File: src/rtl/sdac_ctrl.sv
// Serial DAC sequencer: buffers one parallel sample and emits one frame every PERIOD clocks.
// Each frame shifts the word out MSB-first on SI, pulses soc, and repeats the previous word on underrun.
module sdac_ctrl #(
   parameter int unsigned N      = 12,
   parameter int unsigned PERIOD = 64
) (
   input  logic         clk,
   input  logic         rst_n,
   input  logic         run,
   input  logic [N-1:0] sample_data,
   input  logic         sample_valid,
   output logic         sample_ready,
   output logic         SI,
   output logic         en_SI,
   output logic         soc,
   output logic         busy,
   output logic [7:0]   underrun_cnt
);

   localparam int unsigned CW = 16;
   localparam int unsigned UW = 8;

   typedef enum logic [2:0] {IDLE, LOAD, SHIFT, CONV, WAIT} state_t;

   state_t          state_q, state_d;
   logic [CW-1:0]   cnt_q, cnt_d;
   logic [N-1:0]    buf_q, buf_d;
   logic [N-1:0]    last_q, last_d;
   logic [N-1:0]    shreg_q, shreg_d;
   logic            buf_full_q, buf_full_d;
   logic [UW-1:0]   underrun_q, underrun_d;
   logic            busy_q, en_si_q, soc_q, ready_q;
   logic            accept;

   // State, datapath and output registers; outputs are decoded from the next state
   always_ff @(posedge clk or negedge rst_n) begin
      if (!rst_n) begin
         state_q    <= IDLE;
         cnt_q      <= '0;
         buf_q      <= '0;
         last_q     <= {1'b1, {(N-1){1'b0}}};
         shreg_q    <= '0;
         buf_full_q <= 1'b0;
         underrun_q <= '0;
         busy_q     <= 1'b0;
         en_si_q    <= 1'b0;
         soc_q      <= 1'b0;
         ready_q    <= 1'b1;
      end else begin
         state_q    <= state_d;
         cnt_q      <= cnt_d;
         buf_q      <= buf_d;
         last_q     <= last_d;
         shreg_q    <= shreg_d;
         buf_full_q <= buf_full_d;
         underrun_q <= underrun_d;
         busy_q     <= (state_d != IDLE);
         en_si_q    <= (state_d == SHIFT);
         soc_q      <= (state_d == CONV);
         ready_q    <= !buf_full_d;
      end
   end

   assign accept = sample_valid && ready_q;

   // Next-state, buffer and frame sequencing
   always_comb begin
      state_d    = state_q;
      buf_d      = buf_q;
      buf_full_d = buf_full_q;
      last_d     = last_q;
      shreg_d    = shreg_q;
      underrun_d = underrun_q;

      if (accept) begin
         buf_d      = sample_data;
         buf_full_d = 1'b1;
      end

      case (state_q)
         IDLE: begin
            if (run) state_d = LOAD;
         end
         LOAD: begin
            if (buf_full_q) begin
               shreg_d    = buf_q;
               last_d     = buf_q;
               buf_full_d = 1'b0;
            end else begin
               shreg_d = last_q;
               if (underrun_q != {UW{1'b1}}) underrun_d = underrun_q + UW'(1);
            end
            state_d = SHIFT;
         end
         SHIFT: begin
            // Shreg drains to zero, so SI idles low between frames
            shreg_d = {shreg_q[N-2:0], 1'b0};
            if (cnt_q == CW'(N)) state_d = CONV;
         end
         CONV: begin
            if (PERIOD == N + 2) state_d = run ? LOAD : IDLE;
            else                 state_d = WAIT;
         end
         WAIT: begin
            if (cnt_q == CW'(PERIOD - 1)) state_d = run ? LOAD : IDLE;
         end
         default: state_d = IDLE;
      endcase

      cnt_d = ((state_d == LOAD) || (state_d == IDLE)) ? '0 : cnt_q + CW'(1);
   end

   assign sample_ready = ready_q;
   assign SI           = shreg_q[N-1];
   assign en_SI        = en_si_q;
   assign soc          = soc_q;
   assign busy         = busy_q;
   assign underrun_cnt = underrun_q;

endmodule
File: config.mk
export PLATFORM = ihp-sg13g2
export DESIGN_NAME = sdac_ctrl
export DESIGN_NICKNAME = d
export VERILOG_FILES = /design/src/rtl/sdac_ctrl.sv
export SDC_FILE = /design/constraint.sdc
export NUM_CORES = 1
export LEC_CHECK = 0
export ABC_AREA = 1
export BUFFER_PORTS_ARGS = -buffer_cell sg13g2_buf_2
export CAP_MARGIN = 20
export CORE_UTILIZATION = 60
export CTS_CLUSTER_DIAMETER = 60
export DETAILED_ROUTE_END_ITERATION = 10
export GPL_ROUTABILITY_DRIVEN = 1
export PLACE_DENSITY = 0.84
export SYNTH_ARGS = -nofsm -noshare
export SYNTH_HDL_FRONTEND = slang
export SYNTH_SLANG_ARGS = --single-unit
File: constraint.sdc
create_clock -name clk -period 2.82 [get_ports clk]
set_clock_uncertainty 0.15 [all_clocks]
set_input_delay 0.282 -clock clk [delete_from_list [all_inputs] [get_ports clk]]
set_output_delay 0.282 -clock clk [all_outputs]
set_load 0.1 [all_outputs]
; ---- Yosys cells after proc, flatten, opt, wreduce, memory -nomap -nowiden
; Index checks and enable logic that the tools add are counted.
[word_totals]
regBits = 68
in_bits = 16
out_inout_bits = 13
[classes]
add_sub_neg = 2
eq_ne = 10
mux = 11
bitwise_logic = 1
reduce_logical = 8
[op_table]
columns = operator, n
row1 = 12-bit one-hot mux with 2 select lines, 1
row2 = 16-bit by 1-bit adder with 16-bit output (second input constant), 1
row3 = 16-bit by 4-bit equality test with 1-bit output (second input constant), 1
row4 = 16-bit by 6-bit equality test with 1-bit output (second input constant), 1
row5 = 16-bit two-way mux, 1
row6 = 3-bit one-hot mux with 5 select lines, 1
row7 = 3-bit by 2-bit equality test with 1-bit output (second input constant), 4
row8 = 12-bit two-way mux, 1
row9 = 3-bit two-way mux, 3
row10 = 8-bit by 1-bit adder with 8-bit output (second input constant), 1
row11 = 8-bit inequality test (second input constant), 1
row12 = 3-bit by 1-bit equality test with 1-bit output (second input constant), 2
row13 = 3-bit zero test, 2
row14 = 1-bit two-way mux, 4
row15 = 3-bit equality test (second input constant), 1
row16 = 3-bit AND reduction, 1
row17 = 3-bit nonzero test, 1
row18 = 2-bit nonzero test, 1
row19 = 1-bit logical AND, 1
row20 = 1-bit zero test, 1
row21 = 1-bit logical OR, 1
row22 = 1-bit NOT, 1

; ---- Depth between registers and ports, before layout
; Gate-level depths: netlist (run 1).
[depth]
word_depth = 6
depth_mapped = 11
depth_no_buf = 10

; ---- Worst setup path before layout (run 1)
; Ideal clock, no wire load.
[synth_path]
path_type = register to register
start = reg underrun_q[2], in the netlist underrun_cnt[2]
end = reg underrun_q[2], in the netlist underrun_cnt[2]
setup_time_ns = 0.140
arrival_time_ns = 1.368
required_time_ns = 2.530
slack_ns = 1.161
stages_incl_launch_ff = 9
synth_period_minus_slack_ns = 1.659
path_cell_list = dfrbpq_1 -> nand4_1 -> nor2_1 -> nand2_1 -> nor2_1 -> inv_1 -> o21ai_1 -> nor3_1 -> xor2_1
[synth_via]
elab_chain_cells = 2
elab_cells_between_ends = 3
[synth_lines]
columns = item, line_no
row1 = "start, declared", 31  ; logic [UW-1:0] underrun_q, underrun_d;
row2 = "start signal, assigned", 56  ; underrun_q <= underrun_d;
row3 = branches (longest 2 deep; another with 8-bit by 1-bit adder with 8-bit output), --
; Parallel ways; which one is timed is not known.
; A chain may end at the register's enable or synchronous reset.

; ---- Worst setup path in the final report (run 1)
[layout_path]
start = reg state_q[0]
end = reg underrun_q[3], in the netlist underrun_cnt[3]
[layout_via]
elab_chain_cells = 2
[layout_lines]
columns = item, line_no
row1 = "start, declared", 25  ; state_t state_q, state_d;
row2 = "start signal, assigned", 50  ; state_q <= state_d;
row3 = 3-bit by 1-bit equality test with 1-bit output, 80  ; case (state_q)
row4 = 3-bit AND reduction (no source line), --
; Every way passes these cells.

==> results of run 1 <==
## area by class of cell
type	instances	area [sq um]
Sequential cell	68	3330
Fill cell	341	2220
Multi-Input combinational cell	171	1620
Timing Repair Buffer	58	581
Clock buffer	17	392
Inverter	43	236
Clock inverter	12	65.3
## through the flow
| stage | hold slack (ps) | instance area [sq um] | worst slack (ps) | utilization [%] |
|---|---|---|---|---|
| after floorplan | 108 | 5240 | 1160 | - |
| after global placement | 123 | 5570 | 1300 | 65.9 |
| after detailed placement | 127 | 5570 | 1230 | 65.9 |
| after CTS | 12.5 | 6220 | 1200 | 73.7 |
| after global routing | 0.917 | 6220 | 1060 | 73.7 |
| final | 7.30 | 6220 | 1190 | 73.7 |
## power by group through the flow
| stage | combinational, mW | sequential (mW) | clock, mW |
|---|---|---|---|
| after global placement | 0.632 | 1.85 | 0 |
| after global routing | 0.726 | 1.87 | 0.765 |
| after CTS | 0.664 | 1.85 | 0.717 |
| after detailed placement | 0.651 | 1.86 | 0 |
| after floorplan | 0.365 | 1.97 | 0 |
| final | 0.660 | 1.85 | 0.711 |
## cell usage in the layout (no fill, tap or decap), types with 2 or more instances in the layout
master / n
nand4_1: 8
nand2_2: 3
buf_1: 18
a22oi_1: 7
o21ai_1: 17
nor3_1: 13
inv_1: 54
nand3_1: 9
dlygate4sd3_1: 12
xnor2_1: 2
a21oi_1: 6
nor2_2: 2
buf_2: 28
xor2_1: 3
dfrbpq_1: 68
nor3_2: 3
nor4_1: 3
nor2_1: 29
buf_8: 16
nand2_1: 46
nor2b_1: 5
mux2_1: 11
## cell families after synthesis
logic type / Yosys count / share of synthesized area, %
DFF: 68 / 63.6
buffers and inverters: 50 / 5.51
and+or+nand+nor: 125 / 20.3
AOI/OAI and AO/OA: 30 / 5.43
xor gates and xnor gates: 5 / 1.39
muxes: 11 / 3.81
## cell usage after synthesis
library cell / number
a21oi_1: 6
a22oi_1: 7
and2_1: 1
buf_1: 6
buf_2: 1
dfrbpq_1: 68
inv_1: 42
inv_2: 1
mux2_1: 11
nand2_1: 46
nand2_2: 3
nand2b_2: 1
nand3_1: 9
nand3b_1: 1
nand4_1: 8
nor2_1: 29
nor2_2: 2
nor2b_1: 5
nor2b_2: 1
nor3_1: 13
nor3_2: 3
nor4_1: 3
o21ai_1: 17
xnor2_1: 2
xor2_1: 3
## sequential cells by signal, summed over array words and instances, names as in the netlist
register and flops:
last_q 12, busy 1, cnt_q 16, underrun_cnt 8, buf_q 12, state_q 3
shreg_q 12, soc 1, en_SI 1, sample_ready 1, buf_full_q 1
## routing by layer
metal	part of all wire [%]	routed length [um]
Metal2	56	4290
Metal3	42	3220
Metal4	1.7	131
Metal5	0	0
## worst min-delay path by stage
stage	from	to	slack, ps	cells past startpoint
final	sample_data[4]	buf_q[4]	7	2
after CTS	sample_data[4]	buf_q[4]	10	2
after global routing	sample_data[4]	buf_q[4]	0.9	2
after global placement	cnt_q[0]	cnt_q[0]	120	1
after detailed placement	cnt_q[0]	cnt_q[0]	130	1
after floorplan	cnt_q[0]	cnt_q[0]	110	1
## timing repair
| action | CTS | global route |
|---|---|---|
| setup buffers | 0 | 0 |
| gates resized for setup | 0 | 0 |
| hold buffers | 12 | 0 |
| endpoints found under the hold margin | 12 | 0 |
==> results.md, run 1 <==
## Route
• **violation count after the first detailed-route iteration** 125
• **Via density** 5.65
• **Post-Route WL** 7630 um
• **remaining antenna violation count** 0
• **DRC violations left** 0
• **number of vias after detailed routing** 2085
• **iteration count of the initial detailed-routing pass** 4
• **routed len/inst** 20.7 um

## Worst setup path
• **largest fanout of any net on the critical path** 8
• **capturing element type of the critical path** flip-flop
• **instance count on the critical path** 8
• **cell chain of the critical path** inv_1 > nor3_2 > inv_1 > nor2_2 > o21ai_1 > nor3_1 > a21oi_1 > nor2_1
• **destination of the worst register-to-register timing path** underrun_cnt[3]
• **kind of cell with the highest combined delay on the critical path** simple AND/OR/NAND/NOR gates
• **worst reg2reg setup slack** 1190 ps
• **combined buffer and inverter count along the critical path** 2
• **length in cells of the worst reg-to-reg path** 8
• **cell at the slowest stage of the critical path** nor3_1
• **Worst setup SP type** flip-flop
• **origin of the worst setup path** state_q[0]
• **data arrival time of the critical path** 1700 ps
• **r2r startpoint** state_q[0]
• **Worst Setup Path Type** reg2reg
• **timing endpoint of the critical path** underrun_cnt[3]
• **CP max stage delay** 250 ps
• **Top cell by count, worst path** inv_1
• **required time of the critical path** 2880 ps

## Power and ir drop
• **Final Power** 3.22 mW
• **total leakage power** 187 nW
• **combinational cell fraction of total power** 20.5%
• **maximum ir drop on the vdd rail** 0.00377 V
• **switching power** 0.818 mW
• **cell-internal power** 2.40 mW
• **cell area power density** 517 nW/um^2
• **Flop pwr share** 57.4%
• **fraction of power spent switching nets** 25.4%
• **Clk network pwr share** 22.1%

## Global routing
• **first-pass GRT wire length** 12400 um
• **Metal2 Use GR** 18.3%
• **maximum number of pins on one net before global-route repair** 17
• **remaining global-route overflow** 0
• **Global Route Metal3 Usage** 10.9%
• **number of antenna violations at the first check in global routing** 0
• **Metal4 track demand over resource in global routing** 0%
• **layer with the highest usage after global routing** Metal2
• **aggregate global-route resource usage** 7.07%
• **via count of the first global-routing pass** 2135

## Placement
• **placed insts** 328
• **placed wire-length estimate after detailed placement** 5560 um
• **global placement routability congestion** 0.474
• **number of input and output port buffers inserted** 28

## Floorplan
• **Die W** 128 um
• **number of well taps** 0
• **die area** 16500 sq um
• **number of placement rows** 24
• **I/O pin count** 29
• **Die Y-Extent** 128 um
• **initial core utilization** 62.0%
• **core area** 8450 sq um

## Job
• **Max Cap Viol** 0

## Clock tree
• **clock tree from TritonCTS** done
• **root buffer cell** buf_4
• **total clock buffers created by CTS** 17
• **Clock Sinks** 68
• **Clock Path Buffers** 2
• **clock latency on the worst-skew pair** 340 ps
• **Clock transition at path regs** 30 ps
• **number of levels in the clock H-tree** 4

## STA
• **upper clock frequency limit** 612 MHz
• **number of pins with negative max-slew slack in the final report** 0
• **Tmin final** 1630 ps
• **final number of setup-violating endpoints** 0
• **period utilisation layout** 57.9%
• **pins over their fanout limit** 1
• **setup TNS** 0 ps
• **relative slew slack** 87.4%
• **transition at the pin with the smallest max-transition slack** 316 ps
• **unrepaired setup endpoints after global routing** no
• **final hold vios** 0

## Synthesis
• **biggest area contributors in the synthesized netlist** dfrbpq_1 (64%), nand2_1 (6.4%), inv_1 (4.4%), nor2_1 (4.0%), mux2_1 (3.8%)
• **number of warnings printed during yosys synthesis** 1
• **sequential area share after synthesis** 63.6%
• **summed instance area of the synthesized netlist** 5240 sq um
• **number of different library cells in the post-synthesis netlist** 25
• **Post-Synthesis Net Count** 305
• **Mean Syn Cell Area** 18.1 sq um
• **proportion of netlist area held by the largest area contributor** 63.6%
• **number of instances in the synthesized netlist** 289
• **post-synthesis cell type with the largest combined area** dfrbpq_1
• **post-synthesis sequential element count** 68

## Final layout
• **proportion of layout cells with a drive suffix above 1** 15.2%
• **P&R area growth vs syn** 18.8%
• **final net count** 375
• **Final Non-Filler Cells** 369
• **n_diodes** 0

## Status
• **violated checks** max-fanout violations
• **result of the run** complete, but fails checks

## Hold path
• **kind of path behind the tightest hold check** in2reg

Power figures use the tool's default switching activity.
==> run 2, diff against run 1 <==
--- a/config.mk
+++ b/config.mk
@@ -8,11 +8,11 @@
 export ABC_AREA = 1
 export BUFFER_PORTS_ARGS = -buffer_cell sg13g2_buf_2
 export CAP_MARGIN = 20
-export CORE_UTILIZATION = 60
+export CORE_UTILIZATION = 52
 export CTS_CLUSTER_DIAMETER = 60
 export DETAILED_ROUTE_END_ITERATION = 10
 export GPL_ROUTABILITY_DRIVEN = 1
-export PLACE_DENSITY = 0.84
+export PLACE_DENSITY = 0.77
 export SYNTH_ARGS = -nofsm -noshare
 export SYNTH_HDL_FRONTEND = slang
 export SYNTH_SLANG_ARGS = --single-unit
==> constraint.sdc (replaced) <==
create_clock -name clk -period 1.4 [get_ports clk]
set_clock_uncertainty 0.15 [all_clocks]
set_input_delay 0.14 -clock clk [delete_from_list [all_inputs] [get_ports clk]]
set_output_delay 0.14 -clock clk [all_outputs]
set_load 0.1 [all_outputs]
==> results.md, run 2 (synthesis results as in run 1) <==
## Final layout
• **proportion of layout cells with a drive suffix above 1** 23.1%, +7.9 points
• **Final Non-Filler Cells** 394, +6.8%
• **leading cell types in the layout, fill and taps excluded** dfrbpq_1 (59), inv_1 (52), nand2_1 (44), buf_2 (39)
• **n_diodes** 0, unchanged
• **Reg with most FFs** cnt_q
• **final net count** 397, +5.9%
• **max FFs per register** 16, unchanged
• **P&R area growth vs syn** 25.6%
• **most common cell after layout, fill and taps aside** dfrbpq_1
• **post-route cell area** 6580 sq um, +5.7%
• **final core utilization** 67.0%, -6.6 points

## Global routing
• **via count of the first global-routing pass** 2276, +6.6%
• **number of antenna violations at the first check in global routing** 0, unchanged
• **maximum number of pins on one net before global-route repair** 17, unchanged
• **aggregate global-route resource usage** 6.78%, -0.29 points
• **first-pass GRT wire length** 13600 um, +9.4%
• **remaining global-route overflow** 0, unchanged

## Hold path
• **beginning of the worst hold path** underrun_cnt[2]
• **instance count along the most critical hold path** 1, -1
• **kind of path behind the tightest hold check** reg2reg
• **worst hold path endpoint** underrun_cnt[2]

## Worst setup path
• **kind of cell with the highest combined delay on the critical path** simple AND/OR/NAND/NOR gates
• **worst reg2reg setup slack** -20 ps, -1210 ps
• **largest fanout of any net on the critical path** 4, -4
• **data arrival time of the critical path** 1480 ps, -220 ps
• **Worst Setup Path Type** reg2reg
• **cell chain of the critical path** nand2_2 > nor2_2 > nand4_1 > nor3_2 > nand4_1 > nor3_2 > nand2_2 > nand2b_2 > nor2b_2
• **combined buffer and inverter count along the critical path** 0, -2
• **required time of the critical path** 1470 ps, -1410 ps
• **Worst setup SP type** flip-flop
• **destination of the worst register-to-register timing path** cnt_q[15]
• **length in cells of the worst reg-to-reg path** 9, +1
• **r2r startpoint** cnt_q[3]
• **cell at the slowest stage of the critical path** dfrbpq_2
• **capturing element type of the critical path** flip-flop
• **CP max stage delay** 190 ps, -60 ps

## Floorplan
• **Die W** 135 um, +5.4%
• **number of well taps** 0, unchanged
• **number of placement rows** 26, +8.3%
• **core area** 9810 sq um, +16%
• **die area** 18300 sq um, +11%
• **I/O pin count** 29, unchanged
• **initial core utilization** 53.4%, -8.6 points
• **Die Y-Extent** 135 um, +5.4%

## Power and ir drop
• **cell area power density** 1020 nW/um^2, +96%
• **combinational cell fraction of total power** 22.6%, +2.1 points
• **cell-internal power** 5.00 mW, +110%
• **Final Power** 6.68 mW, +110%
• **switching power** 1.68 mW, +110%
• **total leakage power** 251 nW, +35%
• **maximum ir drop on the vdd rail** 0.0108 V, +190%
• **Clk network pwr share** 21.7%, -0.4 points
• **fraction of power spent switching nets** 25.2%, -0.27 points
• **Flop pwr share** 55.8%, -1.6 points

## STA
• **Worst Setup Slack, final** -19.0 ps, -1210 ps
• **pins over their fanout limit** 1, unchanged
• **unrepaired setup endpoints after global routing** yes
• **period utilisation layout** 101%, +43 points
• **Tmin final** 1420 ps, -214 ps
• **upper clock frequency limit** 705 MHz, +15%
• **transition at the pin with the smallest max-transition slack** 237 ps, -79.1 ps
• **number of pins with negative max-slew slack in the final report** 0, unchanged
• **relative slew slack** 90.6%, +3.2 points
• **hold slack** 140 ps, +132 ps
• **final number of setup-violating endpoints** 1, +1
• **final hold vios** 0, unchanged
• **setup TNS** -19.0 ps, -19.0 ps

## Route
• **routed len/inst** 20.5 um, -0.68%
• **Via density** 5.46, -3.4%
• **Metal2 Routed Length** 4750 um, +11%
• **DRC violations left** 0, unchanged
• **violation count after the first detailed-route iteration** 174, +39%
• **iteration count of the initial detailed-routing pass** 4, unchanged
• **sum of Metal4 wire segment lengths after detailed routing** 154 um, +18%
• **number of vias after detailed routing** 2151, +3.2%
• **wire length on Metal3** 3180 um, -1.3%
• **Post-Route WL** 8100 um, +6.1%
• **remaining antenna violation count** 0, unchanged

## Placement
• **number of input and output port buffers inserted** 28, unchanged
• **global placement routability congestion** 0.472, -0.51%
• **placed wire-length estimate after detailed placement** 5650 um, +1.5%
• **placed insts** 341, +4.0%
• **Placement Setup Slack** -19.4 ps, -1250 ps
• **cell area reported after detailed placement** 5740 sq um, +3.1%

## Clock tree
• **root buffer cell** buf_4
• **total clock buffers created by CTS** 17, unchanged
• **number of levels in the clock H-tree** 4, unchanged
• **Clock transition at path regs** 30 ps, about the same
• **clock latency on the worst-skew pair** 330 ps, about the same
• **clock tree from TritonCTS** done
• **Clock Path Buffers** 2, unchanged
• **Clock Sinks** 68, unchanged

## Job
• **Max Cap Viol** 0, unchanged

## Status
• **result of the run** complete, but fails checks
• **violated checks** max-fanout violations, negative setup slack

## run 2: changes by cell type in the layout (fill, tap and decap cells not counted), moves of 8 or more
cell | before | now
dfrbpq_2 | 0 | 9
dfrbpq_1 | 68 | 59
buf_1 | 18 | 26
buf_2 | 28 | 39
## run 2: worst max-delay path by stage
| stage | from | to | slack, ps | cells past startpoint |
|---|---|---|---|---|
| global placement | cnt_q[2] | cnt_q[15] | 60 | 9 |
| finish | cnt_q[3] | cnt_q[15] | -20 | 9 |
| global route | cnt_q[3] | cnt_q[15] | -140 | 9 |
| floorplan | underrun_cnt[0] | underrun_cnt[3] | -60 | 9 |
| CTS | cnt_q[3] | cnt_q[15] | -10 | 9 |
| detailed placement | cnt_q[2] | cnt_q[15] | -20 | 9 |
## run 2: per-layer routing
| layer | track usage, % | part of all wire [%] |
|---|---|---|
| Metal5 | 0 | 0.12 |
| Metal4 | 0 | 1.9 |
| Metal2 | 18.2 | 59 |
| Metal3 | 9.92 | 39 |
## run 2: layout make-up
cell class | instances | area [sq um]
clock buffer | 20 | 414
inverter | 43 | 240
fill | 441 | 3230
timing repair buffer | 80 | 836
multi-input combinational | 171 | 1680
clock inverter | 12 | 65.3
sequential | 68 | 3350
## run 2: power by group through the flow
| stage | registers, mW | clock network (mW) | logic [mW] |
|---|---|---|---|
| 2_1_floorplan | 3.97 | 0 | 0.737 |
| 3_3_place_gp | 3.73 | 0 | 1.42 |
| 3_5_place_dp | 3.74 | 0 | 1.45 |
| 4_1_cts | 3.73 | 1.47 | 1.49 |
| 5_1_grt | 3.78 | 1.56 | 1.66 |
| 6_report | 3.73 | 1.45 | 1.51 |
## run 2: repair_timing
item / CTS / global route
endpoints found under the setup margin: 2 / 24
resized for setup: 3 / 14
pin swaps: 1 / 4
hold endpoints to repair: 21 / 0
hold buffers: 15 / 0
setup buffers: 1 / 6
